[config.mk]
export PLATFORM = asap7
export DESIGN_NAME = gnr_attractor_ctrl_flat
export DESIGN_NICKNAME = d
export VERILOG_FILES = /design/src/rtl/gnr_pkg.sv /design/src/rtl/gnr_attractor_ctrl_if.sv /design/src/rtl/gnr_attractor_ctrl.sv /design/src/flat_wrapper.sv
export SDC_FILE = /design/constraint.sdc
export NUM_CORES = 1
export LEC_CHECK = 0
export ABC_AREA = 1
export BUFFER_PORTS_ARGS = -buffer_cell BUFx4_ASAP7_75t_R
export CAP_MARGIN = 15
export CORE_AREA = 1 1 10 16.9
export CORNER = BC
export DETAILED_ROUTE_END_ITERATION = 7
export DIE_AREA = 0 0 11 17.9
export PLACE_DENSITY_LB_ADDON = 0.12
export SYNTH_ARGS = -nofsm -noshare
export SYNTH_HDL_FRONTEND = slang
export SYNTH_SLANG_ARGS = --single-unit
export TNS_END_PERCENT = 5
[constraint.sdc]
# times in ps, capacitances in fF
create_clock -name clk -period 350 [get_ports clk]
set_clock_uncertainty 5 [all_clocks]
set_input_delay 35 -clock clk [delete_from_list [all_inputs] [get_ports clk]]
set_output_delay 35 -clock clk [all_outputs]
set_load 5 [all_outputs]
[src/rtl/gnr_pkg.sv]
// Shared types and defaults for the GNR attractor sequencer.
// Holds the FSM state encoding and the default counter sizing.
package gnr_pkg;

    localparam int GNR_N_NODES   = 8;
    localparam int GNR_CNT_W     = 16;
    localparam int GNR_MAX_STEPS = 65535;

    typedef enum logic [2:0] {
        ST_IDLE  = 3'd0,
        ST_LOAD  = 3'd1,
        ST_STEP1 = 3'd2,
        ST_EVAL1 = 3'd3,
        ST_STEP2 = 3'd4,
        ST_EVAL2 = 3'd5,
        ST_DONE  = 3'd6
    } gnr_state_e;

endpackage

[src/rtl/gnr_attractor_ctrl_if.sv]
// Host-side run/result signals and node-array strobes/state vectors of the sequencer.
// master = sequencer, slave = host plus node array.
interface gnr_attractor_ctrl_if #(
    parameter int N_NODES = 8,
    parameter int CNT_W   = 16
);
    logic               start;
    logic [N_NODES-1:0] init_vec;
    logic [N_NODES-1:0] s0_vec;
    logic [N_NODES-1:0] s1_vec;
    logic               reset_nos;
    logic [N_NODES-1:0] init_state;
    logic               start_s0;
    logic               start_s1;
    logic               busy;
    logic               done;
    logic               found;
    logic               timeout;
    logic [CNT_W-1:0]   steps;
    logic [CNT_W-1:0]   period;
    logic [N_NODES-1:0] attr_state;

    modport master (
        input  start, init_vec, s0_vec, s1_vec,
        output reset_nos, init_state, start_s0, start_s1,
        output busy, done, found, timeout, steps, period, attr_state
    );

    modport slave (
        output start, init_vec, s0_vec, s1_vec,
        input  reset_nos, init_state, start_s0, start_s1,
        input  busy, done, found, timeout, steps, period, attr_state
    );
endinterface

[src/rtl/gnr_attractor_ctrl.sv]
// Floyd cycle-detection sequencer for a dual-copy GNR node array; a fixed point reports done 7 cycles after start.
// No backpressure: start is a level request sampled only in IDLE, results hold until the next accepted start.
module gnr_attractor_ctrl
    import gnr_pkg::*;
#(
    parameter int N_NODES   = GNR_N_NODES,
    parameter int CNT_W     = GNR_CNT_W,
    parameter int MAX_STEPS = GNR_MAX_STEPS
) (
    input  logic                 clk,
    input  logic                 rst,
    gnr_attractor_ctrl_if.master bus
);

    localparam logic [CNT_W-1:0] MAX_CNT = CNT_W'(MAX_STEPS);

    gnr_state_e         state_q, state_d;
    logic [N_NODES-1:0] vec_q, vec_d;
    logic [N_NODES-1:0] attr_q, attr_d;
    logic [CNT_W-1:0]   steps_q, steps_d;
    logic [CNT_W-1:0]   period_q, period_d;
    logic               found_q, found_d;
    logic               timeout_q, timeout_d;
    logic               vec_eq;

    assign vec_eq = (bus.s0_vec == bus.s1_vec);

    always_ff @(posedge clk or negedge rst) begin
        if (!rst) begin
            state_q   <= ST_IDLE;
            vec_q     <= '0;
            attr_q    <= '0;
            steps_q   <= '0;
            period_q  <= '0;
            found_q   <= 1'b0;
            timeout_q <= 1'b0;
        end else begin
            state_q   <= state_d;
            vec_q     <= vec_d;
            attr_q    <= attr_d;
            steps_q   <= steps_d;
            period_q  <= period_d;
            found_q   <= found_d;
            timeout_q <= timeout_d;
        end
    end

    always_comb begin
        state_d   = state_q;
        vec_d     = vec_q;
        attr_d    = attr_q;
        steps_d   = steps_q;
        period_d  = period_q;
        found_d   = found_q;
        timeout_d = timeout_q;
        case (state_q)
            ST_IDLE: begin
                if (bus.start) begin
                    vec_d     = bus.init_vec;
                    attr_d    = '0;
                    steps_d   = '0;
                    period_d  = '0;
                    found_d   = 1'b0;
                    timeout_d = 1'b0;
                    state_d   = ST_LOAD;
                end
            end
            ST_LOAD: state_d = ST_STEP1;
            ST_STEP1: begin
                steps_d = steps_q + CNT_W'(1);
                state_d = ST_EVAL1;
            end
            ST_EVAL1: begin
                // Tortoise only lands on a whole step after an even pulse count.
                if (!steps_q[0] && vec_eq) begin
                    attr_d   = bus.s0_vec;
                    period_d = '0;
                    state_d  = ST_STEP2;
                end else if (steps_q == MAX_CNT) begin
                    timeout_d = 1'b1;
                    state_d   = ST_DONE;
                end else begin
                    state_d = ST_STEP1;
                end
            end
            ST_STEP2: begin
                period_d = period_q + CNT_W'(1);
                state_d  = ST_EVAL2;
            end
            ST_EVAL2: begin
                if (vec_eq) begin
                    found_d = 1'b1;
                    state_d = ST_DONE;
                end else if (period_q == MAX_CNT) begin
                    timeout_d = 1'b1;
                    period_d  = '0;
                    state_d   = ST_DONE;
                end else begin
                    state_d = ST_STEP2;
                end
            end
            ST_DONE: state_d = ST_IDLE;
            default: state_d = ST_IDLE;
        endcase
    end

    // Strobes are pure decodes of the state register so the node array sees clean Moore pulses.
    assign bus.reset_nos  = (state_q == ST_LOAD);
    assign bus.init_state = (state_q == ST_LOAD) ? vec_q : '0;
    assign bus.start_s0   = (state_q == ST_STEP1);
    assign bus.start_s1   = (state_q == ST_STEP1) || (state_q == ST_STEP2);
    assign bus.busy       = (state_q != ST_IDLE) && (state_q != ST_DONE);
    assign bus.done       = (state_q == ST_DONE);
    assign bus.found      = found_q;
    assign bus.timeout    = timeout_q;
    assign bus.steps      = steps_q;
    assign bus.period     = period_q;
    assign bus.attr_state = attr_q;

endmodule

[src/flat_wrapper.sv]
// flat-port wrapper written by rule: the top's interface ports become plain ports
module gnr_attractor_ctrl_flat import gnr_pkg::*;
#(
    parameter int N_NODES   = GNR_N_NODES,
    parameter int CNT_W     = GNR_CNT_W,
    parameter int MAX_STEPS = GNR_MAX_STEPS
)
  (clk, rst, bus_start, bus_init_vec, bus_s0_vec, bus_s1_vec, bus_reset_nos, bus_init_state, bus_start_s0, bus_start_s1, bus_busy, bus_done, bus_found, bus_timeout, bus_steps, bus_period, bus_attr_state);
  gnr_attractor_ctrl_if #(.N_NODES(N_NODES), .CNT_W(CNT_W)) bus_i ();
  input  logic clk;
  input  logic rst;
  input wire logic [$bits(bus_i.start)-1:0] bus_start;
  input wire logic [$bits(bus_i.init_vec)-1:0] bus_init_vec;
  input wire logic [$bits(bus_i.s0_vec)-1:0] bus_s0_vec;
  input wire logic [$bits(bus_i.s1_vec)-1:0] bus_s1_vec;
  output wire logic [$bits(bus_i.reset_nos)-1:0] bus_reset_nos;
  output wire logic [$bits(bus_i.init_state)-1:0] bus_init_state;
  output wire logic [$bits(bus_i.start_s0)-1:0] bus_start_s0;
  output wire logic [$bits(bus_i.start_s1)-1:0] bus_start_s1;
  output wire logic [$bits(bus_i.busy)-1:0] bus_busy;
  output wire logic [$bits(bus_i.done)-1:0] bus_done;
  output wire logic [$bits(bus_i.found)-1:0] bus_found;
  output wire logic [$bits(bus_i.timeout)-1:0] bus_timeout;
  output wire logic [$bits(bus_i.steps)-1:0] bus_steps;
  output wire logic [$bits(bus_i.period)-1:0] bus_period;
  output wire logic [$bits(bus_i.attr_state)-1:0] bus_attr_state;
  assign bus_i.start = bus_start;
  assign bus_i.init_vec = bus_init_vec;
  assign bus_i.s0_vec = bus_s0_vec;
  assign bus_i.s1_vec = bus_s1_vec;
  assign bus_reset_nos = bus_i.reset_nos;
  assign bus_init_state = bus_i.init_state;
  assign bus_start_s0 = bus_i.start_s0;
  assign bus_start_s1 = bus_i.start_s1;
  assign bus_busy = bus_i.busy;
  assign bus_done = bus_i.done;
  assign bus_found = bus_i.found;
  assign bus_timeout = bus_i.timeout;
  assign bus_steps = bus_i.steps;
  assign bus_period = bus_i.period;
  assign bus_attr_state = bus_i.attr_state;
  gnr_attractor_ctrl #(.N_NODES(N_NODES), .CNT_W(CNT_W), .MAX_STEPS(MAX_STEPS)) u_core (.clk(clk), .rst(rst), .bus(bus_i));
endmodule
==> impl_metrics.csv, run 1 <==
group,metric,value,unit
outcome,status,"finished with violations",
outcome,violations,"negative hold slack",
critical_path,crit_slowest_cell,"DFFASRHQNx1",
cts,htreeDepth,2,
finish,fin_util,44.4,%
placement,gp_congestion,0.501,
cts,clk-insertion-delay-late,44,ps
power_and_ir_drop,peakVddDrop,0.00456,V
detailed_routing,wl,1000,um
cts,cts_inserted_buffers,5,
finish,num_antenna_cells,0,
synth,syn_avg_cell_area,0.134,um^2
critical_path,cp-start-kind,"flop",
critical_path,critPathBufInv,3,
min_path,hold_class,"input port to async pin",
critical_path,end_kind,"output pin",
detailed_routing,drtIter0Drc,35,
placement,portBuffers,81,
global_routing,grt_pass1_vias,3329,
placement,place_hpwl,765,um
cts,cts_tree,"built",
critical_path,path_common_cell,"INVx1",
synth,yosys_most_used_dff,"DFFASRHQNx1",
job,maxCapViolations,0,
die,top_level_ports,82,
timing,rsz0062_at_grt,"false",
die,core_area,140,um^2
cts,clk_path_buf_depth,2,
die,initial_core_util,34.4,%
detailed_routing,via_per_inst,5.57,
die,fp.dieArea,197,um^2
timing,finalSetupViolations,0,
detailed_routing,drc,0,
critical_path,worstPathArrival,255,ps
critical_path,crit_family,"buffers and inverters",
synth,syn-instance-count,360,
synth,synth_cell_type_count,34,
timing,tightest_slew,112,ps
synth,netlist_area,48.2,um^2
synth,ys_seq_area_share,41.6,%
cts,root_buffer,"BUFx4",
power_and_ir_drop,powerDensity,15100,mW/mm^2
critical_path,reg2reg_to,"u_core.bus.steps[3]",
detailed_routing,drt_pass1_iterations,2,
power_and_ir_drop,p_leak,32.1,nW
synth,async_flop_share,100,%
detailed_routing,vias,3398,
cts,cts_sinks,53,
critical_path,rr_worst_depth,6,
global_routing,grt_max_degree,54,
die,die_w,11,um
critical_path,path_max_fanout,12,
detailed_routing,ant_nets,0,
timing,fin_crit,295,ps
cts,clk_pin_slew,22,ps
finish,area_growth,29.2,%
cts,cts_setup_buffers,0,
finish,final_nets,521,
global_routing,grt_pass1_wl,1610,um
critical_path,r2r_slack,86,ps
synth,ys_warn_count,1,
global_routing,track_usage,6.39,%
timing,worst_hold_slack,-1.09,ps
die,rows,58,
synth,ys_seq_elements,53,
timing,max_slew_margin,65.0,%
timing,finalHoldViolations,1,
critical_path,max_stage_delay,61,ps
timing,finalCritPeriodShare,84.4,%
timing,setup_tns,0,ps
critical_path,critPathRequiredTime,310,ps
detailed_routing,avgRoutedWirePerCell,1.64,um
critical_path,crit_chain,"INVx1 -> AND3x1 -> INVx1 -> NAND2x1 -> BUFx4",
timing,clock.fmax,3380,MHz
die,dieHeight,17.9,um
global_routing,grt_overflow,0,
finish,layout-drive-gt1-share,28.3,%
critical_path,reg2reg_from,"u_core.state_q[2]",
timing,finalMaxSlewViolations,0,
critical_path,crit_type,"flop to output pin",
==> registers in the layout, summed over array words and instances (netlist names) <==
signal and cells:
u_core.bus.period 16, u_core.bus.attr_state 8, u_core.bus.timeout 1, u_core.bus.found 1, u_core.vec_q 8, u_core.state_q 3, u_core.bus.steps 16
==> cell type report <==
cell class	count	area (um^2)
flip-flops and latches	53	20.1
repair buffers	84	8.49
multi-input cells	238	24.6
fillers	797	78.1
tie cells	53	2.32
inverters	59	2.71
clock buffers	7	0.758
well taps	116	3.38
==> cell families after synthesis <==
logic type                Yosys count  share of synthesized area [%]
and+or+nand+nor                   154                           30.7
AOI/OAI and AO/OA                  72                           16.2
buffers and inverters              68                           7.34
DFF                                53                           41.6
xor gates and xnor gates           12                           4.02
other                               1                         0.0907
==> report_power, final <==
group          switching [mW]  internal (mW)  leakage [nW]
registers              0.0404          0.244          5.62
clock network          0.0715         0.0511         0.576
logic                   0.338          0.199          25.9
total                   0.450          0.494          32.1
==> repair_timing <==
item / in CTS / in global routing
setup endpoints to repair: 0 / 0
hold buffers: 0 / 3
resized for setup: 0 / 0
endpoints found under the hold margin: 0 / 3
==> per-layer routing <==
metal / global-route usage [%] / wire, um / up-vias
M1: - / - / 1336
M2: 12.1 / 343 / 1860
M3: 14.5 / 546 / 138
M4: 1.69 / 55 / 56
M5: 2.68 / 57 / 4
M6: 0 / 0 / 4
M7: 0 / 0 / -
==> through the flow <==
stage / power (mW) / instance area, um^2 / worst slack (ps) / std cells
after global placement: 0.830 / 61.3 / 89.7 / 600
final: 0.943 / 62.3 / 54.5 / 610
after CTS: 0.954 / 62.1 / 52.1 / 607
after global routing: 0.982 / 62.3 / 43.2 / 610
after floorplan: 0.706 / 50.5 / 131 / 412
after detailed placement: 0.832 / 61.3 / 86.9 / 600
==> worst max path at each step <==
stage                                 start                   end  slack [ps]  cells past startpoint
after floorplan           u_core.state_q[2]  u_core.bus.steps[13]         131                      8
after global placement    u_core.state_q[2]   u_core.bus.steps[3]          90                      6
after detailed placement  u_core.state_q[2]   u_core.bus.steps[3]          87                      6
after CTS                 u_core.state_q[2]          bus_start_s1          52                      5
after global routing      u_core.state_q[2]          bus_start_s1          43                      5
final                     u_core.state_q[2]          bus_start_s1          55                      5
==> cells in the mapped netlist, drive strengths merged, types with 2 or more instances <==
| master | n | area share, % |
|---|---|---|
| NAND2 | 62 | 12 |
| INV | 59 | 5.6 |
| DFFASRHQN | 53 | 42 |
| NOR2 | 42 | 8.2 |
| OAI21 | 34 | 8.2 |
| AND3 | 26 | 5.0 |
| AO21 | 25 | 4.5 |
| AND2 | 14 | 2.7 |
| BUF | 9 | 1.7 |
| XNOR2 | 8 | 2.7 |
| AOI21 | 5 | 1.2 |
| NAND3 | 4 | 1.9 |
| XOR2 | 4 | 1.3 |
| AO22 | 3 | 0.82 |
| OA21 | 2 | 0.42 |
| OR3 | 2 | 0.36 |
| OR4 | 2 | 0.42 |
==> layout by cell type, fill, tap and decap left out, types with 2 or more instances in the layout <==
cell type / instances
AND2x2: 13
AND3x1: 25
AO21x1: 25
AO22x1: 3
AOI21x1: 5
BUFx2: 4
BUFx4: 86
DFFASRHQNx1: 53
INVx1: 51
INVx2: 7
NAND2x1: 57
NAND2x2: 5
NAND3x1: 2
NAND3x2: 2
NOR2x1: 37
NOR2x2: 5
OA21x2: 2
OAI21x1: 34
OR3x1: 2
OR4x1: 2
TIEHIx1: 53
XNOR2x2: 7
XOR2x2: 4
==> worst reg2reg max path: stages, from the launching register on <==
cell         delay (ps)
DFFASRHQNx1          61
AND3x1               37
NAND2x2              24
AND3x1               55
INVx1                30
OR3x1                30
AOI21x1              10
No activity file was read; power rests on OpenSTA's default activity.
==> run 2, diff against run 1 <==
==> constraint.sdc (replaced) <==
# times in ps, capacitances in fF
create_clock -name clk -period 302 [get_ports clk]
set_clock_uncertainty 5 [all_clocks]
set_input_delay 30.2 -clock clk [delete_from_list [all_inputs] [get_ports clk]]
set_output_delay 30.2 -clock clk [all_outputs]
set_load 5 [all_outputs]
==> run 2 against run 1 <==
Against the previous run: largest power group unchanged; global-route usage up 0.10 points; the flow now finishes without violations; register-to-register slack got worse by 49 ps; non-clock buffer count grew 14; combinational power increased by 17%; final cell count up 2.5%; sequential share of layout area decreased by 0.69 points; critical path depth did not move; sequential power grew 16%; clock-buffer cell count rose by 1; die area unchanged.
==> impl_metrics.csv, run 2 (synthesis results as in run 1) <==
group,metric,value,unit
outcome,status,"finished clean",
timing,setup_tns,0,ps
die,top_level_ports,82,
die,dieHeight,17.9,um
timing,finalCritPeriodShare,90.4,%
power_and_ir_drop,peakVddDrop,0.00415,V
cts,clk_pin_slew,22,ps
critical_path,r2r_slack,36,ps
global_routing,track_usage,6.49,%
critical_path,cp-start-kind,"flop",
critical_path,reg2reg_to,"u_core.bus.steps[3]",
job,maxCapViolations,0,
finish,num-fill-cells,791,
global_routing,grt_max_degree,54,
finish,fin_util,45.4,%
timing,worst_hold_slack,5.80,ps
global_routing,grt_pass1_vias,3564,
power_and_ir_drop,powerDensity,17800,mW/mm^2
detailed_routing,avgRoutedWirePerCell,1.63,um
critical_path,end_kind,"output pin",
detailed_routing,wl,1020,um
timing,tightest_slew,104,ps
detailed_routing,vias,3488,
timing,finalMaxSlewViolations,0,
cts,root_buffer,"BUFx4",
power_and_ir_drop,p_leak,33.1,nW
finish,num_antenna_cells,0,
placement,gp_congestion,0.502,
finish,layout_common_cells,"BUFx4, NAND2x1, DFFASRHQNx1, TIEHIx1, INVx1",
cts,clk-insertion-delay-late,45,ps
finish,final_nets,535,
die,rows,58,
critical_path,worstPathArrival,238,ps
timing,rsz0062_at_grt,"false",
global_routing,grt_overflow,0,
detailed_routing,via_per_inst,5.58,
die,core_area,140,um^2
timing,max_slew_margin,67.6,%
critical_path,crit_type,"flop to output pin",
die,die_w,11,um
finish,multi_input_area,24.6,um^2
global_routing,grt_pass1_wl,1670,um
detailed_routing,drc,0,
timing,layout_setup_ws,29.1,ps
die,fp.dieArea,197,um^2
timing,finalHoldViolations,0,
cts,clk_path_buf_depth,2,
cts,cts_sinks,53,
critical_path,startpoint,"u_core.state_q[2]",
detailed_routing,drt_pass1_iterations,2,
finish,area_growth,32.0,%
placement,pre_cts_ws,39.1,ps
cts,cts_inserted_buffers,5,
cts,cts_tree,"built",
critical_path,rr_worst_depth,6,
finish,seqCellArea,20.1,um^2
detailed_routing,drtIter0Drc,42,
timing,finalSetupViolations,0,
timing,clock.fmax,3660,MHz
die,initial_core_util,34.4,%
finish,layout-drive-gt1-share,30.6,%
critical_path,path_max_fanout,12,
detailed_routing,ant_nets,0,
timing,fin_crit,273,ps
finish,mostFrequentLayoutCell,"BUFx4",
placement,portBuffers,81,
critical_path,critPathRequiredTime,267,ps
placement,place_hpwl,774,um
min_path,hold_class,"input port to async pin",
cts,htreeDepth,2,
critical_path,reg2reg_from,"u_core.state_q[2]",
run 2: worst max-delay path by stage:
stage / to / cells after the start
floorplan: u_core.bus.steps[13] / 8
global placement: u_core.bus.steps[3] / 6
detailed placement: u_core.bus.steps[3] / 6
CTS: bus_start_s1 / 5
global route: bus_start_s1 / 5
finish: bus_start_s1 / 5
run 2: area by class of cell:
type	count	share of cell area, %
tie	53	3.64
clock buffer	8	1.72
inverter	59	4.28
tap	116	5.31
multi-input combinational	238	38.6
timing repair buffer	98	14.9
sequential	53	31.5
run 2: what timing repair did:
item                       CTS  global route
hold endpoints to repair    42             0
setup endpoints to repair    0             1
setup buffers                0             0
hold buffers                17             0
gates resized for setup      0             1
run 2: layer usage:
layer	vias up	GRT usage [%]	wire, um
M7	-	0	0
M6	0	0	0
M5	0	2.31	48
M3	160	15.0	560
M1	1366	-	-
M4	56	1.69	50
M2	1906	12.3	355
run 2: worst max-delay path, cell delays in order (launching register included):
cell         delay, ps
DFFASRHQNx1         61
INVx1               18
AND3x1              38
INVx2               31
NAND2x1             16
BUFx4               24
run 2: through the flow:
| step | instances | instance area (um^2) | power [mW] |
|---|---|---|---|
| after floorplan | 412 | 50.5 | 0.818 |
| after global placement | 600 | 61.3 | 0.964 |
| after detailed placement | 600 | 61.3 | 0.965 |
| after CTS | 625 | 63.7 | 1.15 |
| after global routing | 625 | 63.7 | 1.18 |
| final | 625 | 63.7 | 1.14 |
run 2: where the power goes:
part           leakage, nW  internal [mW]  switching, mW
logic                 26.6          0.234          0.394
clock network        0.913         0.0920         0.0869
registers             5.62          0.282         0.0470
total                 33.1          0.608          0.527
